==> src/rtl/time_of_day.sv <==
// Time-of-day counter (hh:mm:ss) advanced by a one-second tick, with a validated load path.
// Optional daily alarm is enabled by defining TIME_OF_DAY_ALARM_EN.
module time_of_day #(
    parameter int HOURS = 24
) (
    input  logic       i_clk,
    input  logic       i_rst,
    input  logic       i_tick,
    input  logic       i_load_valid,
    output logic       o_load_ready,
    input  logic [4:0] i_load_hh,
    input  logic [5:0] i_load_mm,
    input  logic [5:0] i_load_ss,
    output logic [4:0] o_hh,
    output logic [5:0] o_mm,
    output logic [5:0] o_ss,
    output logic       o_min_pulse,
    output logic       o_day_wrap,
    output logic       o_load_err
`ifdef TIME_OF_DAY_ALARM_EN
    ,
    input  logic       i_alarm_set,
    input  logic [4:0] i_alarm_hh,
    input  logic [5:0] i_alarm_mm,
    output logic       o_alarm
`endif
);

    localparam logic [4:0] HH_LIM = 5'(HOURS);
    localparam logic [4:0] HH_MAX = 5'(HOURS - 1);

    typedef enum logic {S_IDLE, S_APPLY} state_t;

    state_t     r_state;
    logic       r_load_ready;
    logic [4:0] r_hold_hh;
    logic [5:0] r_hold_mm;
    logic [5:0] r_hold_ss;
    logic [4:0] r_hh;
    logic [5:0] r_mm;
    logic [5:0] r_ss;
    logic       r_min_pulse;
    logic       r_day_wrap;
    logic       r_load_err;

    logic       w_accept;
    logic       w_do_tick;
    logic       w_hold_ok;
    logic       w_ss_wrap;
    logic       w_mm_wrap;
    logic       w_hh_wrap;
    logic [4:0] w_hh_next;
    logic [5:0] w_mm_next;
    logic [5:0] w_ss_next;

    assign w_accept  = i_load_valid && r_load_ready;
    assign w_do_tick = i_tick && (r_state == S_IDLE) && !w_accept;
    assign w_hold_ok = (r_hold_hh < HH_LIM) && (r_hold_mm <= 6'd59) && (r_hold_ss <= 6'd59);

    // Whole carry chain resolves in one cycle.
    assign w_ss_wrap = (r_ss == 6'd59);
    assign w_mm_wrap = (r_mm == 6'd59);
    assign w_hh_wrap = (r_hh == HH_MAX);
    assign w_ss_next = w_ss_wrap ? 6'd0 : r_ss + 6'd1;
    assign w_mm_next = w_ss_wrap ? (w_mm_wrap ? 6'd0 : r_mm + 6'd1) : r_mm;
    assign w_hh_next = (w_ss_wrap && w_mm_wrap) ? (w_hh_wrap ? 5'd0 : r_hh + 5'd1) : r_hh;

`ifdef TIME_OF_DAY_ALARM_EN
    logic       r_alarm_armed;
    logic [4:0] r_alarm_hh;
    logic [5:0] r_alarm_mm;
    logic       r_alarm;

    always_ff @(posedge i_clk) begin
        if (i_rst) begin
            r_alarm_armed <= 1'b0;
            r_alarm_hh    <= 5'd0;
            r_alarm_mm    <= 6'd0;
            r_alarm       <= 1'b0;
        end else begin
            if (i_alarm_set) begin
                r_alarm_armed <= 1'b1;
                r_alarm_hh    <= i_alarm_hh;
                r_alarm_mm    <= i_alarm_mm;
            end
            // Only tick-driven arrivals at hh:mm:00 ring; loads never do.
            r_alarm <= w_do_tick && r_alarm_armed && w_ss_wrap &&
                       (w_mm_next == r_alarm_mm) && (w_hh_next == r_alarm_hh);
        end
    end

    assign o_alarm = r_alarm;
`endif

    always_ff @(posedge i_clk) begin
        if (i_rst) begin
            r_state      <= S_IDLE;
            r_load_ready <= 1'b0;
            r_hold_hh    <= 5'd0;
            r_hold_mm    <= 6'd0;
            r_hold_ss    <= 6'd0;
            r_hh         <= 5'd0;
            r_mm         <= 6'd0;
            r_ss         <= 6'd0;
            r_min_pulse  <= 1'b0;
            r_day_wrap   <= 1'b0;
            r_load_err   <= 1'b0;
        end else begin
            r_min_pulse <= 1'b0;
            r_day_wrap  <= 1'b0;
            r_load_err  <= 1'b0;
            case (r_state)
                S_IDLE: begin
                    if (w_accept) begin
                        r_hold_hh    <= i_load_hh;
                        r_hold_mm    <= i_load_mm;
                        r_hold_ss    <= i_load_ss;
                        r_state      <= S_APPLY;
                        r_load_ready <= 1'b0;
                    end else begin
                        r_load_ready <= 1'b1;
                        if (w_do_tick) begin
                            r_ss        <= w_ss_next;
                            r_mm        <= w_mm_next;
                            r_hh        <= w_hh_next;
                            r_min_pulse <= w_ss_wrap;
                            r_day_wrap  <= w_ss_wrap && w_mm_wrap && w_hh_wrap;
                        end
                    end
                end
                S_APPLY: begin
                    r_state      <= S_IDLE;
                    r_load_ready <= 1'b1;
                    if (w_hold_ok) begin
                        r_hh <= r_hold_hh;
                        r_mm <= r_hold_mm;
                        r_ss <= r_hold_ss;
                    end else begin
                        r_load_err <= 1'b1;
                    end
                end
                default: begin
                    r_state      <= S_IDLE;
                    r_load_ready <= 1'b0;
                end
            endcase
        end
    end

    assign o_load_ready = r_load_ready;
    assign o_hh         = r_hh;
    assign o_mm         = r_mm;
    assign o_ss         = r_ss;
    assign o_min_pulse  = r_min_pulse;
    assign o_day_wrap   = r_day_wrap;
    assign o_load_err   = r_load_err;

endmodule
==> config.mk <==
export PLATFORM = asap7
export DESIGN_NAME = time_of_day
export DESIGN_NICKNAME = d
export VERILOG_FILES = /design/src/rtl/time_of_day.sv
export SDC_FILE = /design/constraint.sdc
export NUM_CORES = 1
export LEC_CHECK = 0
export ABC_AREA = 1
export BUFFER_PORTS_ARGS = -buffer_cell BUFx2_ASAP7_75t_R
export CORE_MARGIN = 0.75
export CORE_UTILIZATION = 57
export CORNER = TC
export DETAILED_ROUTE_END_ITERATION = 6
export GPL_TIMING_DRIVEN = 0
export PLACE_DENSITY = 0.86
export RECOVER_POWER = 100
export REMOVE_ABC_BUFFERS = 1
export SYNTH_ARGS = -nofsm -noshare
export SYNTH_HDL_FRONTEND = slang
export SYNTH_SLANG_ARGS = --single-unit
==> constraint.sdc <==
# times in ps, capacitances in fF
create_clock -name i_clk -period 250 [get_ports i_clk]
set_input_delay 37.5 -clock i_clk [delete_from_list [all_inputs] [get_ports i_clk]]
set_output_delay 37.5 -clock i_clk [all_outputs]
set_load 0.5 [all_outputs]
==> impl_metrics.env, run 1 <==
export IMPL_status="finished, final reports clean"
export IMPL_power_share_combinational_pct=16.5
export IMPL_grt_first_pass_wirelength_microns=881
export IMPL_setup_viol_count_final=0
export IMPL_hold_ws_ps=9.52
export IMPL_finish_utilization_pct=71.9
export IMPL_clk_latency_ps=54
export IMPL_grt_pass1_vias=2187
export IMPL_cp_end_kind="register"
export IMPL_hp_class="primary input to register"
export IMPL_drc=0
export IMPL_synth_yosys_seq_area_share_pct=35.6
export IMPL_worst_path_cell_chain="BUFx6f > NAND2x2 > AOI21x1 > INVx3 > NOR2x2 > BUFx3 > NAND2x1 > INVx2 > AND4x2"
export IMPL_synth_ff_type="DFFHQNx1_ASAP7_75t_R"
export IMPL_critical_path_slowest_cell="DFFHQNx2_ASAP7_75t_R"
export IMPL_gpl_final_weighted_congestion=0.512
export IMPL_fill_cell_total_of_the_finished_layout=299
export IMPL_num_rows=27
export IMPL_synth_most_common_cell="DFFHQNx1_ASAP7_75t_R"
export IMPL_htree_levels=2
export IMPL_largest_cells_by_area_after_synthesis="DFFHQNx1_ASAP7_75t_R (36%), NAND2x1_ASAP7_75t_R (8.8%), NOR2x1_ASAP7_75t_R (7.9%)"
export IMPL_antenna_diode_count=0
export IMPL_cpLargestDelayFamily="buffers and inverters"
export IMPL_clock_sinks=39
export IMPL_synth_top_cell_by_area="DFFHQNx1_ASAP7_75t_R"
export IMPL_final_seq_area_sq_um=11.4
export IMPL_fmaxAchievable_mhz=4070
export IMPL_cts_tree="built"
export IMPL_netlist_top_cells_count="DFFHQNx1_ASAP7_75t_R (39), INVx1_ASAP7_75t_R (36), NAND2x1_ASAP7_75t_R (32)"
export IMPL_fin_crit_share_pct=98.3
export IMPL_finish_net_count=346
export IMPL_globalRouteTotalUtil_pct=8.69
export IMPL_gr_total_overflow=0
export IMPL_power_share_switching_pct=26.7
export IMPL_portBuffers=41
export IMPL_syn_inst=253
export IMPL_vdd_ir_drop_worst_mv=2.86
export IMPL_synth_area_per_cell_sq_um=0.126
export IMPL_placedCellCount=340
export IMPL_ffs_latches_synth=39
export IMPL_post_layout_nonfiller_instances=380
export IMPL_grt_start_max_net_pins=19
export IMPL_share_of_cells_above_drive_strength_1_pct=37.4
export IMPL_switchingPower_uw=97.2
export IMPL_initial_core_util_pct=58.9
export IMPL_rsz_0062_raised_after_global_routing="true"
export IMPL_synthesis_area_sq_um=32.0
export IMPL_clk_pin_slew_ps=36
export IMPL_drtIter0Drc=10
export IMPL_dp_hpwl_microns=382
export IMPL_flow_area_growth_from_synthesis_pct=22.1
export IMPL_final_max_slew_violation_count=0
export IMPL_vias=2200
export IMPL_core_area_sq_um=54.3
export IMPL_drtPass1Iterations=2
export IMPL_clockBufferDepth=2
export IMPL_timing_critical_path_slowest_cell_delay_ps=69
export IMPL_final_setup_skew_ps=5.91
export IMPL_asyncSetResetFlopFracSynth_pct=0
export IMPL_route_antenna_remaining_nets=0
export IMPL_numCtsBuffers=5
export IMPL_start_kind="register"
export IMPL_worst_endpoint_required_ps=290
export IMPL_sequential_fraction_of_design_power_pct=55.0
export IMPL_die_area_sq_um=80.8
export IMPL_floorplan_die_width_microns=8.99
export IMPL_multiInputGateArea_sq_um=17.7
export IMPL_die_height_microns=8.99
export IMPL_maxCapViolCount=0
export IMPL_yosys_warnings=1
export IMPL_pwr_dens_nw_per_um2=9310
export IMPL_pin_count=42
export IMPL_worstSetupPathType="register to register"
export IMPL_measured_slew_at_the_worst_slew_check_pin_ps=140
export IMPL_ys_types=25
export IMPL_hold_viol_final=0
export IMPL_total_leakage_power_uw=0.0361
export IMPL_timing_critical_path_fanout_max=3
export IMPL_setup_slack_reg_to_reg_ps=4
export IMPL_vias_per_std_cell=5.79
export IMPL_critical_path_arrival_ps=286
export IMPL_synth_top_area_share_pct=35.6
export IMPL_power_internal_uw=266
export IMPL_wire_per_inst_microns=1.41
export IMPL_share_clk_of_total_power_pct=28.5
export IMPL_critPathBufInv=4
export IMPL_detail_route_wirelength_microns=535
export IMPL_post_route_min_period_ps=246
export IMPL_slew_limit_headroom_pct=56.1
export IMPL_clock_root_buffer="BUFx2_ASAP7_75t_R"
-- cell usage in the layout (no fill, tap or decap) --
master,instances
BUFx3_ASAP7_75t_R,11
BUFx2_ASAP7_75t_R,67
AND2x2_ASAP7_75t_R,3
NAND2x2_ASAP7_75t_R,5
AND3x1_ASAP7_75t_R,3
DFFHQNx2_ASAP7_75t_R,1
NOR2x1_ASAP7_75t_R,28
NAND3x1_ASAP7_75t_R,1
OR2x2_ASAP7_75t_R,4
INVx3_ASAP7_75t_R,4
DFFHQNx1_ASAP7_75t_R,38
OAI21x1_ASAP7_75t_R,17
NAND2x1_ASAP7_75t_R,32
NOR2x2_ASAP7_75t_R,6
BUFx10_ASAP7_75t_R,1
AOI22x1_ASAP7_75t_R,3
XOR2x2_ASAP7_75t_R,10
INVx1_ASAP7_75t_R,38
NAND3x2_ASAP7_75t_R,1
INVx2_ASAP7_75t_R,5
AO21x1_ASAP7_75t_R,8
OA21x2_ASAP7_75t_R,2
AND4x2_ASAP7_75t_R,1
BUFx6f_ASAP7_75t_R,1
AO22x1_ASAP7_75t_R,17
AOI21x1_ASAP7_75t_R,19
-- path summary, 6_finish.rpt --
| check | from | cells after the start | to |
|---|---|---|---|
| setup / recovery | r_state | 9 | o_day_wrap |
| hold / removal | i_rst | 2 | o_mm[2] |
| setup reg to reg | r_state | 9 | o_day_wrap |
| hold reg to reg | r_hold_hh[1] | 2 | r_hold_hh[1] |
-- power by group through the flow --
stage	Sequential, uW	Combinational [uW]	Clock, uW
2_1_floorplan	209	35.6	0
3_3_place_gp	210	48.5	0
3_5_place_dp	210	49.1	0
4_1_cts	200	57.2	105
5_1_grt	201	63.3	110
6_report	200	60.1	104
-- worst register-to-register path, stage by stage, from the launching register on --
cell and delay (ps):
DFFHQNx2_ASAP7_75t_R 69, BUFx6f_ASAP7_75t_R 23, NAND2x2_ASAP7_75t_R 9, AOI21x1_ASAP7_75t_R 25, INVx3_ASAP7_75t_R 21, NOR2x2_ASAP7_75t_R 14
BUFx3_ASAP7_75t_R 19, NAND2x1_ASAP7_75t_R 9, INVx2_ASAP7_75t_R 13, AND4x2_ASAP7_75t_R 32
-- state kept, by name, summed over array words and instances, names as in the netlist --
register and cells:
r_hold_ss 6, o_load_err 1, r_state 1, o_ss 6
o_min_pulse 1, o_day_wrap 1, o_hh 5, o_mm 6
r_hold_mm 6, r_hold_hh 5, o_load_ready 1
-- metrics by stage --
stage	setup slack (ps)	TNS, ps	total power, uW	area (sq um)
after floorplan	-80.3	-938	245	31.1
after global placement	-115	-1953	259	35.7
after global routing	-5.70	-22.9	374	39.1
after detailed placement	-118	-2028	259	35.7
final	4.26	0	364	39.1
after CTS	1.60	0	362	38.0
-- cell type report --
| type | instances | area share, % |
|---|---|---|
| flip-flops and latches | 39 | 29.1 |
| multi-input cells | 160 | 45.2 |
| inverters | 47 | 5.75 |
| repair buffers | 72 | 14.0 |
| clock buffers | 8 | 1.83 |
| well taps | 54 | 4.03 |
-- metal layers --
| layer | GRT usage, % | up-vias | wire (microns) |
|---|---|---|---|
| M1 | - | 940 | - |
| M2 | 17.9 | 1138 | 204 |
| M3 | 17.9 | 92 | 272 |
| M4 | 3.46 | 30 | 39 |
| M5 | 2.86 | 0 | 18 |
| M6 | 0 | 0 | 0 |
| M7 | 0 | - | 0 |
-- timing repair --
action / 4_1_cts / 5_1_grt
setup buffers: 4 / 10
hold buffers: 16 / 1
setup endpoints to repair: 36 / 14
pin swaps: 0 / 10
gates resized for setup: 2 / 2
gates cloned: 0 / 1
endpoints found under the hold margin: 16 / 1
-- cells by family (layout without fill, tap and decap cells) --
family	count (synthesis)	count (layout)	synth area share, %
AND/OR/NAND/NOR	83	84	25.3
AO/OA/AOI/OAI	66	66	24.3
buffers and inverters	55	127	9.85
flip-flops	39	39	35.6
XOR/XNOR	10	10	5.01
Note: power is estimated with default switching activity, not from simulation.
==> run 2, diff against run 1 <==
--- a/config.mk
+++ b/config.mk
@@ -7,6 +7,5 @@
 export LEC_CHECK = 0
-export ABC_AREA = 1
 export BUFFER_PORTS_ARGS = -buffer_cell BUFx2_ASAP7_75t_R
 export CORE_MARGIN = 0.75
-export CORE_UTILIZATION = 57
+export CORE_UTILIZATION = 56
 export CORNER = TC
@@ -14,5 +13,4 @@
 export GPL_TIMING_DRIVEN = 0
-export PLACE_DENSITY = 0.86
+export PLACE_DENSITY = 0.85
 export RECOVER_POWER = 100
-export REMOVE_ABC_BUFFERS = 1
 export SYNTH_ARGS = -nofsm -noshare
--- a/constraint.sdc
+++ b/constraint.sdc
@@ -4,2 +4,2 @@
 set_output_delay 37.5 -clock i_clk [all_outputs]
-set_load 0.5 [all_outputs]
+set_load 2 [all_outputs]
==> run 2 against run 1 <==
Against the previous run: the run now ends with setup timing unresolved; utilization increased by 5.4 points; flip-flop and latch count unchanged; wire length increased by 21%; synthesized area decreased by 9.7%; clock skew increased by 0.098 ps; final cell count decreased by 1.8%; largest power group unchanged.
==> impl_metrics.env, run 2 <==
export IMPL_post_route_min_period_ps=261
export IMPL_final_max_slew_violation_count=0
export IMPL_hold_viol_final=0
export IMPL_vias=2541
export IMPL_mostFrequentLayoutCells="BUFx2_ASAP7_75t_R (74), INVx1_ASAP7_75t_R (41), DFFHQNx1_ASAP7_75t_R (39)"
export IMPL_status="complete, but fails checks"
export IMPL_portBuffers=41
export IMPL_num_rows=26
export IMPL_htree_levels=2
export IMPL_grt_first_pass_wirelength_microns=1040
export IMPL_drc=0
export IMPL_setup_slack_reg_to_reg_ps=-11
export IMPL_synth_yosys_seq_area_share_pct=39.4
export IMPL_synth_top_area_share_pct=39.4
export IMPL_drtPass1Iterations=3
export IMPL_antenna_diode_count=0
export IMPL_measured_slew_at_the_worst_slew_check_pin_ps=65.3
export IMPL_netlist_top_cells_count="DFFHQNx1_ASAP7_75t_R (39), INVx1_ASAP7_75t_R (39), AO22x1_ASAP7_75t_R (17)"
export IMPL_initial_core_util_pct=57.8
export IMPL_route_antenna_remaining_nets=0
export IMPL_yosys_warnings=1
export IMPL_setup_viol_count_final=9
export IMPL_critical_path_arrival_ps=299
export IMPL_synth_top_cell_by_area="DFFHQNx1_ASAP7_75t_R"
export IMPL_grt_start_max_net_pins=14
export IMPL_die_area_sq_um=75.4
export IMPL_detail_route_wirelength_microns=650
export IMPL_numCtsBuffers=5
export IMPL_timing_critical_path_slowest_cell_delay_ps=72
export IMPL_timing_setup_tns_ps=-44.3
export IMPL_clockBufferDepth=2
export IMPL_finish_utilization_pct=77.3
export IMPL_ys_types=30
export IMPL_worst_endpoint_required_ps=289
export IMPL_floorplan_die_width_microns=8.68
export IMPL_start_kind="register"
export IMPL_critical_path_slowest_cell="DFFHQNx1_ASAP7_75t_R"
export IMPL_ffs_latches_synth=39
export IMPL_vdd_ir_drop_worst_mv=3.47
export IMPL_share_of_cells_above_drive_strength_1_pct=43.3
export IMPL_final_area_sq_um=38.7
export IMPL_vias_per_std_cell=6.81
export IMPL_r2r_worst_path_cells=5
export IMPL_final_setup_skew_ps=6.01
export IMPL_timing_critical_path_fanout_max=7
export IMPL_worstSetupPathType="register to register"
export IMPL_clk_pin_slew_ps=40
export IMPL_cp_end_kind="register"
export IMPL_commonest_non_fill_non_tap_cell_in_the_layout="BUFx2_ASAP7_75t_R"
export IMPL_pwr_dens_nw_per_um2=11400
export IMPL_clock_sinks=39
export IMPL_largest_cells_by_area_after_synthesis="DFFHQNx1_ASAP7_75t_R (39%), AO22x1_ASAP7_75t_R (7.7%), INVx1_ASAP7_75t_R (5.9%)"
export IMPL_dpl_cell_area_sq_um=33.4
export IMPL_timing_critical_path_to="o_hh[3]"
export IMPL_setup_worst_path_start="o_mm[3]"
export IMPL_fmaxAchievable_mhz=3840
export IMPL_die_height_microns=8.68
export IMPL_wire_per_inst_microns=1.74
export IMPL_fin_ws_ps=-10.6
export IMPL_hp_class="primary input to register"
export IMPL_synthesis_area_sq_um=28.9
export IMPL_syn_nets=247
export IMPL_core_area_sq_um=50.0
export IMPL_slew_limit_headroom_pct=79.6
export IMPL_critical_path_top_cell_by_count="OR3x1_ASAP7_75t_R"
export IMPL_gpl_final_weighted_congestion=0.511
export IMPL_grt_pass1_vias=2395
export IMPL_clock_root_buffer="BUFx2_ASAP7_75t_R"
export IMPL_cts_tree="built"
export IMPL_flow_area_growth_from_synthesis_pct=33.9
export IMPL_dp_hpwl_microns=434
export IMPL_gr_total_overflow=0
export IMPL_drtIter0Drc=64
export IMPL_violated_checks="setup timing"
export IMPL_finish_net_count=341
export IMPL_syn_inst=226
export IMPL_synth_ff_type="DFFHQNx1_ASAP7_75t_R"
export IMPL_maxCapViolCount=0
export IMPL_rr_startpoint="o_mm[3]"
export IMPL_fin_crit_share_pct=104
export IMPL_globalRouteTotalUtil_pct=10.5
export IMPL_synth_area_per_cell_sq_um=0.128
export IMPL_worst_path_cell_chain="OR3x1 > OR4x1 > OA33x2 > OR3x1 > AOI21x1"
export IMPL_r2r_end="o_hh[3]"
export IMPL_asyncSetResetFlopFracSynth_pct=0
export IMPL_pin_count=42
export IMPL_total_leakage_power_uw=0.0377
export IMPL_rsz_0062_raised_after_global_routing="true"
export IMPL_preCtsSetupSlack_ps=-19.5
export IMPL_clk_latency_ps=55
-- run 2: power breakdown --
| group | internal, uW | total (uW) | switching (uW) |
|---|---|---|---|
| logic | 31.8 | 62.5 | 30.7 |
| registers | 192 | 197 | 4.64 |
| clock network | 116 | 182 | 65.4 |
-- run 2: metrics by stage --
stage / total power, uW / hold slack, ps / instances
floorplan: 240 / 46.6 / 226
global placement: 253 / 63.0 / 319
detailed placement: 253 / 63.4 / 319
CTS: 439 / 6.08 / 362
global route: 448 / 5.51 / 373
finish: 441 / 6.48 / 373
-- run 2: layout make-up --
type	count	area (sq um)
plain buffers	8	0.598
clock buffers	8	1.44
fillers	244	11.4
inverters	42	1.85
multi-input cells	135	14.8
flip-flops and latches	39	11.4
well taps	52	1.52
repair buffers	89	7.06
-- run 2: how the worst min path moves through the flow --
stage	start	to	slack (ps)	depth (start not counted)
after floorplan	i_load_hh[0]	r_hold_hh[0]	47	1
after global placement	i_load_hh[4]	r_hold_hh[4]	63	2
final	i_rst	o_ss[4]	6	3
after global routing	i_rst	o_ss[4]	6	3
after detailed placement	i_load_mm[2]	r_hold_mm[2]	63	2
after CTS	i_rst	o_ss[4]	6	3
-- run 2: worst max-delay path, delay by kind of cell (launching register included) --
family | cells | cell delay [ps]
AND/OR/NAND/NOR | 3 | 109
AO/OA/AOI/OAI | 2 | 63
flip-flops | 1 | 72
-- run 2: layer usage --
| layer | share of wire, % | track usage [%] | up-vias | routed length (microns) |
|---|---|---|---|---|
| M1 | - | - | 988 | - |
| M2 | 33 | 23.3 | 1307 | 213 |
| M3 | 51 | 21.8 | 214 | 332 |
| M4 | 14 | 3.57 | 32 | 88 |
| M5 | 2.5 | 2.39 | 0 | 16 |
| M6 | 0 | 0 | 0 | 0 |
| M7 | 0 | 0 | - | 0 |
-- run 2: logic make-up (layout without fill, tap and decap cells) --
logic type	Yosys count	count (layout)	synth area share [%]
flops	39	39	39.4
simple gates	68	68	22.5
compound gates	67	67	28.4
buf+inv	52	147	9.79
-- run 2: what timing repair did --
item / 4_1_cts / 5_1_grt
endpoints found under the hold margin: 17 / 0
endpoints found under the setup margin: 11 / 14
gates resized for setup: 0 / 5
pin swaps: 5 / 14
setup buffers: 20 / 11
hold buffers: 17 / 0
==> run 3, diff against run 2 <==
CORE_UTILIZATION = 40   (was 56)
PLACE_DENSITY = 0.66   (was 0.85)
SKIP_CTS_REPAIR_TIMING = 1   (was not set)
==> run 3 against run 2 <==
Against the previous run: the run still ends with setup timing unresolved; sequential share of layout area grew 1.8 points; final cell count shrank 2.7%; setup slack lost 1.4 ps; total power shrank 19%; critical path type unchanged; critical endpoint unchanged; largest cell class unchanged; highest routed layer unchanged.
==> impl_metrics.env, run 3 (synthesis gave the netlist of run 2 again) <==
export IMPL_hp_class="primary input to register"
export IMPL_floorplan_die_width_microns=10.0
export IMPL_fill_cell_total_of_the_finished_layout=410
export IMPL_vias=2354
export IMPL_cp_end_kind="register"
export IMPL_maxCapViolCount=0
export IMPL_critical_path_arrival_ps=300
export IMPL_power_internal_uw=266
export IMPL_finish_utilization_pct=51.5
export IMPL_route_antenna_remaining_nets=0
export IMPL_switchingPower_uw=91.4
export IMPL_total_leakage_power_uw=0.0334
export IMPL_num_rows=31
export IMPL_setup_viol_count_final=3
export IMPL_clockBufferDepth=2
export IMPL_pin_count=42
export IMPL_grt_pass1_vias=2097
export IMPL_antenna_diode_count=0
export IMPL_critPathBufInv=0
export IMPL_rsz_0062_raised_after_global_routing="true"
export IMPL_grt_first_pass_wirelength_microns=970
export IMPL_clock_root_buffer="BUFx2_ASAP7_75t_R"
export IMPL_grt_start_max_net_pins=12
export IMPL_violated_checks="setup timing"
export IMPL_gr_total_overflow=0
export IMPL_drc=0
export IMPL_timing_setup_tns_ps=-26.7
export IMPL_cpLargestDelayFamily="simple AND/OR/NAND/NOR gates"
export IMPL_cts_tree="built"
export IMPL_dp_hpwl_microns=443
export IMPL_vias_per_std_cell=6.48
export IMPL_power_share_switching_pct=25.6
export IMPL_portBuffers=41
export IMPL_final_setup_skew_ps=4.77
export IMPL_share_of_cells_above_drive_strength_1_pct=40.9
export IMPL_flow_area_growth_from_synthesis_pct=26.5
export IMPL_power_share_combinational_pct=15.5
export IMPL_clk_pin_slew_ps=36
export IMPL_sequential_fraction_of_design_power_pct=55.7
export IMPL_drtIter0Drc=69
export IMPL_commonest_non_fill_non_tap_cell_in_the_layout="BUFx2_ASAP7_75t_R"
export IMPL_wire_per_inst_microns=1.66
export IMPL_post_route_min_period_ps=262
export IMPL_die_area_sq_um=100
export IMPL_share_clk_of_total_power_pct=28.8
export IMPL_drtPass1Iterations=3
export IMPL_fin_crit_share_pct=105
export IMPL_fmaxAchievable_mhz=3820
export IMPL_vdd_ir_drop_worst_mv=3.47
export IMPL_mostFrequentLayoutCells="BUFx2_ASAP7_75t_R (68), INVx1_ASAP7_75t_R (40), DFFHQNx1_ASAP7_75t_R (37)"
export IMPL_numCtsBuffers=5
export IMPL_hold_viol_final=0
export IMPL_critical_path_slowest_cell="DFFHQNx1_ASAP7_75t_R"
export IMPL_final_max_slew_violation_count=0
export IMPL_timing_critical_path_fanout_max=7
export IMPL_core_area_sq_um=71.0
export IMPL_critical_path_top_cell_by_count="OR3x1_ASAP7_75t_R"
export IMPL_worst_path_cell_chain="OR3x1 > OR4x1 > OA33x2 > OR3x1 > AOI21x1"
export IMPL_detail_route_wirelength_microns=603
export IMPL_globalRouteTotalUtil_pct=7.61
export IMPL_gpl_final_weighted_congestion=0.548
export IMPL_slew_limit_headroom_pct=80.1
export IMPL_timing_critical_path_slowest_cell_delay_ps=70
export IMPL_worst_endpoint_required_ps=288
export IMPL_fin_ws_ps=-12.0
export IMPL_measured_slew_at_the_worst_slew_check_pin_ps=63.6
export IMPL_pwr_dens_nw_per_um2=9760
export IMPL_die_height_microns=10.0
export IMPL_hold_ws_ps=12.3
export IMPL_htree_levels=2
export IMPL_start_kind="register"
export IMPL_clk_latency_ps=53
export IMPL_status="complete, but fails checks"
export IMPL_initial_core_util_pct=40.7
export IMPL_clock_sinks=39
export IMPL_worstSetupPathType="register to register"
export IMPL_finish_net_count=322
[run 3: cell types whose count changed in the layout (fill, tap and decap cells not counted), sizes merged]
| cell | before | now |
|---|---|---|
| BUF | 105 | 85 |
[run 3: final cells by class]
class                   count  area, sq um  share of cell area (%)
well taps                  62         1.81                    4.94
inverters                  42         1.87                    5.10
plain buffers               8        0.714                    1.95
repair buffers             70         5.34                    14.6
multi-input cells         135         14.8                    40.4
flip-flops and latches     39         11.4                    31.2
clock buffers               7        0.685                    1.87
[run 3: power by group through the flow]
stage / Clock, uW / Sequential, uW / Combinational, uW
6_report: 103 / 199 / 55.5
5_1_grt: 110 / 199 / 58.6
4_1_cts: 105 / 199 / 46.6
3_5_place_dp: 0 / 207 / 46.4
3_3_place_gp: 0 / 207 / 46.3
2_1_floorplan: 0 / 206 / 33.8
[run 3: per-layer routing]
metal	track usage, %	vias up	share of wire (%)	wire (microns)
M4	2.10	29	7.8	47
M6	0	0	0	0
M5	2.58	0	3.5	21
M1	-	949	-	-
M7	0	-	0	0
M3	14.3	139	47	284
M2	18.1	1237	41	250
[run 3: final timing paths]
path	start	end	slack [ps]	depth (start not counted)
min reg2reg	r_hold_mm[0]	r_hold_mm[0]	63	2
max	o_ss[5]	o_hh[3]	-12	5
min	i_rst	o_ss[4]	12	3
max reg2reg	o_ss[5]	o_hh[3]	-12	5
[run 3: per-stage QoR]
step / setup WS [ps] / total power, uW / std cells / instance area (sq um)
floorplan: -0.842 / 240 / 226 / 28.9
global placement: -21.7 / 253 / 329 / 33.7
detailed placement: -20.2 / 254 / 329 / 33.7
CTS: -19.8 / 350 / 336 / 34.4
global route: -16.5 / 368 / 363 / 36.6
finish: -12.0 / 357 / 363 / 36.6
[run 3: tightest hold or removal path, delay by kind of cell]
kind / cells / cell delay, ps
AOI/OAI and AO/OA: 2 / 27
buffers and inverters: 1 / 18
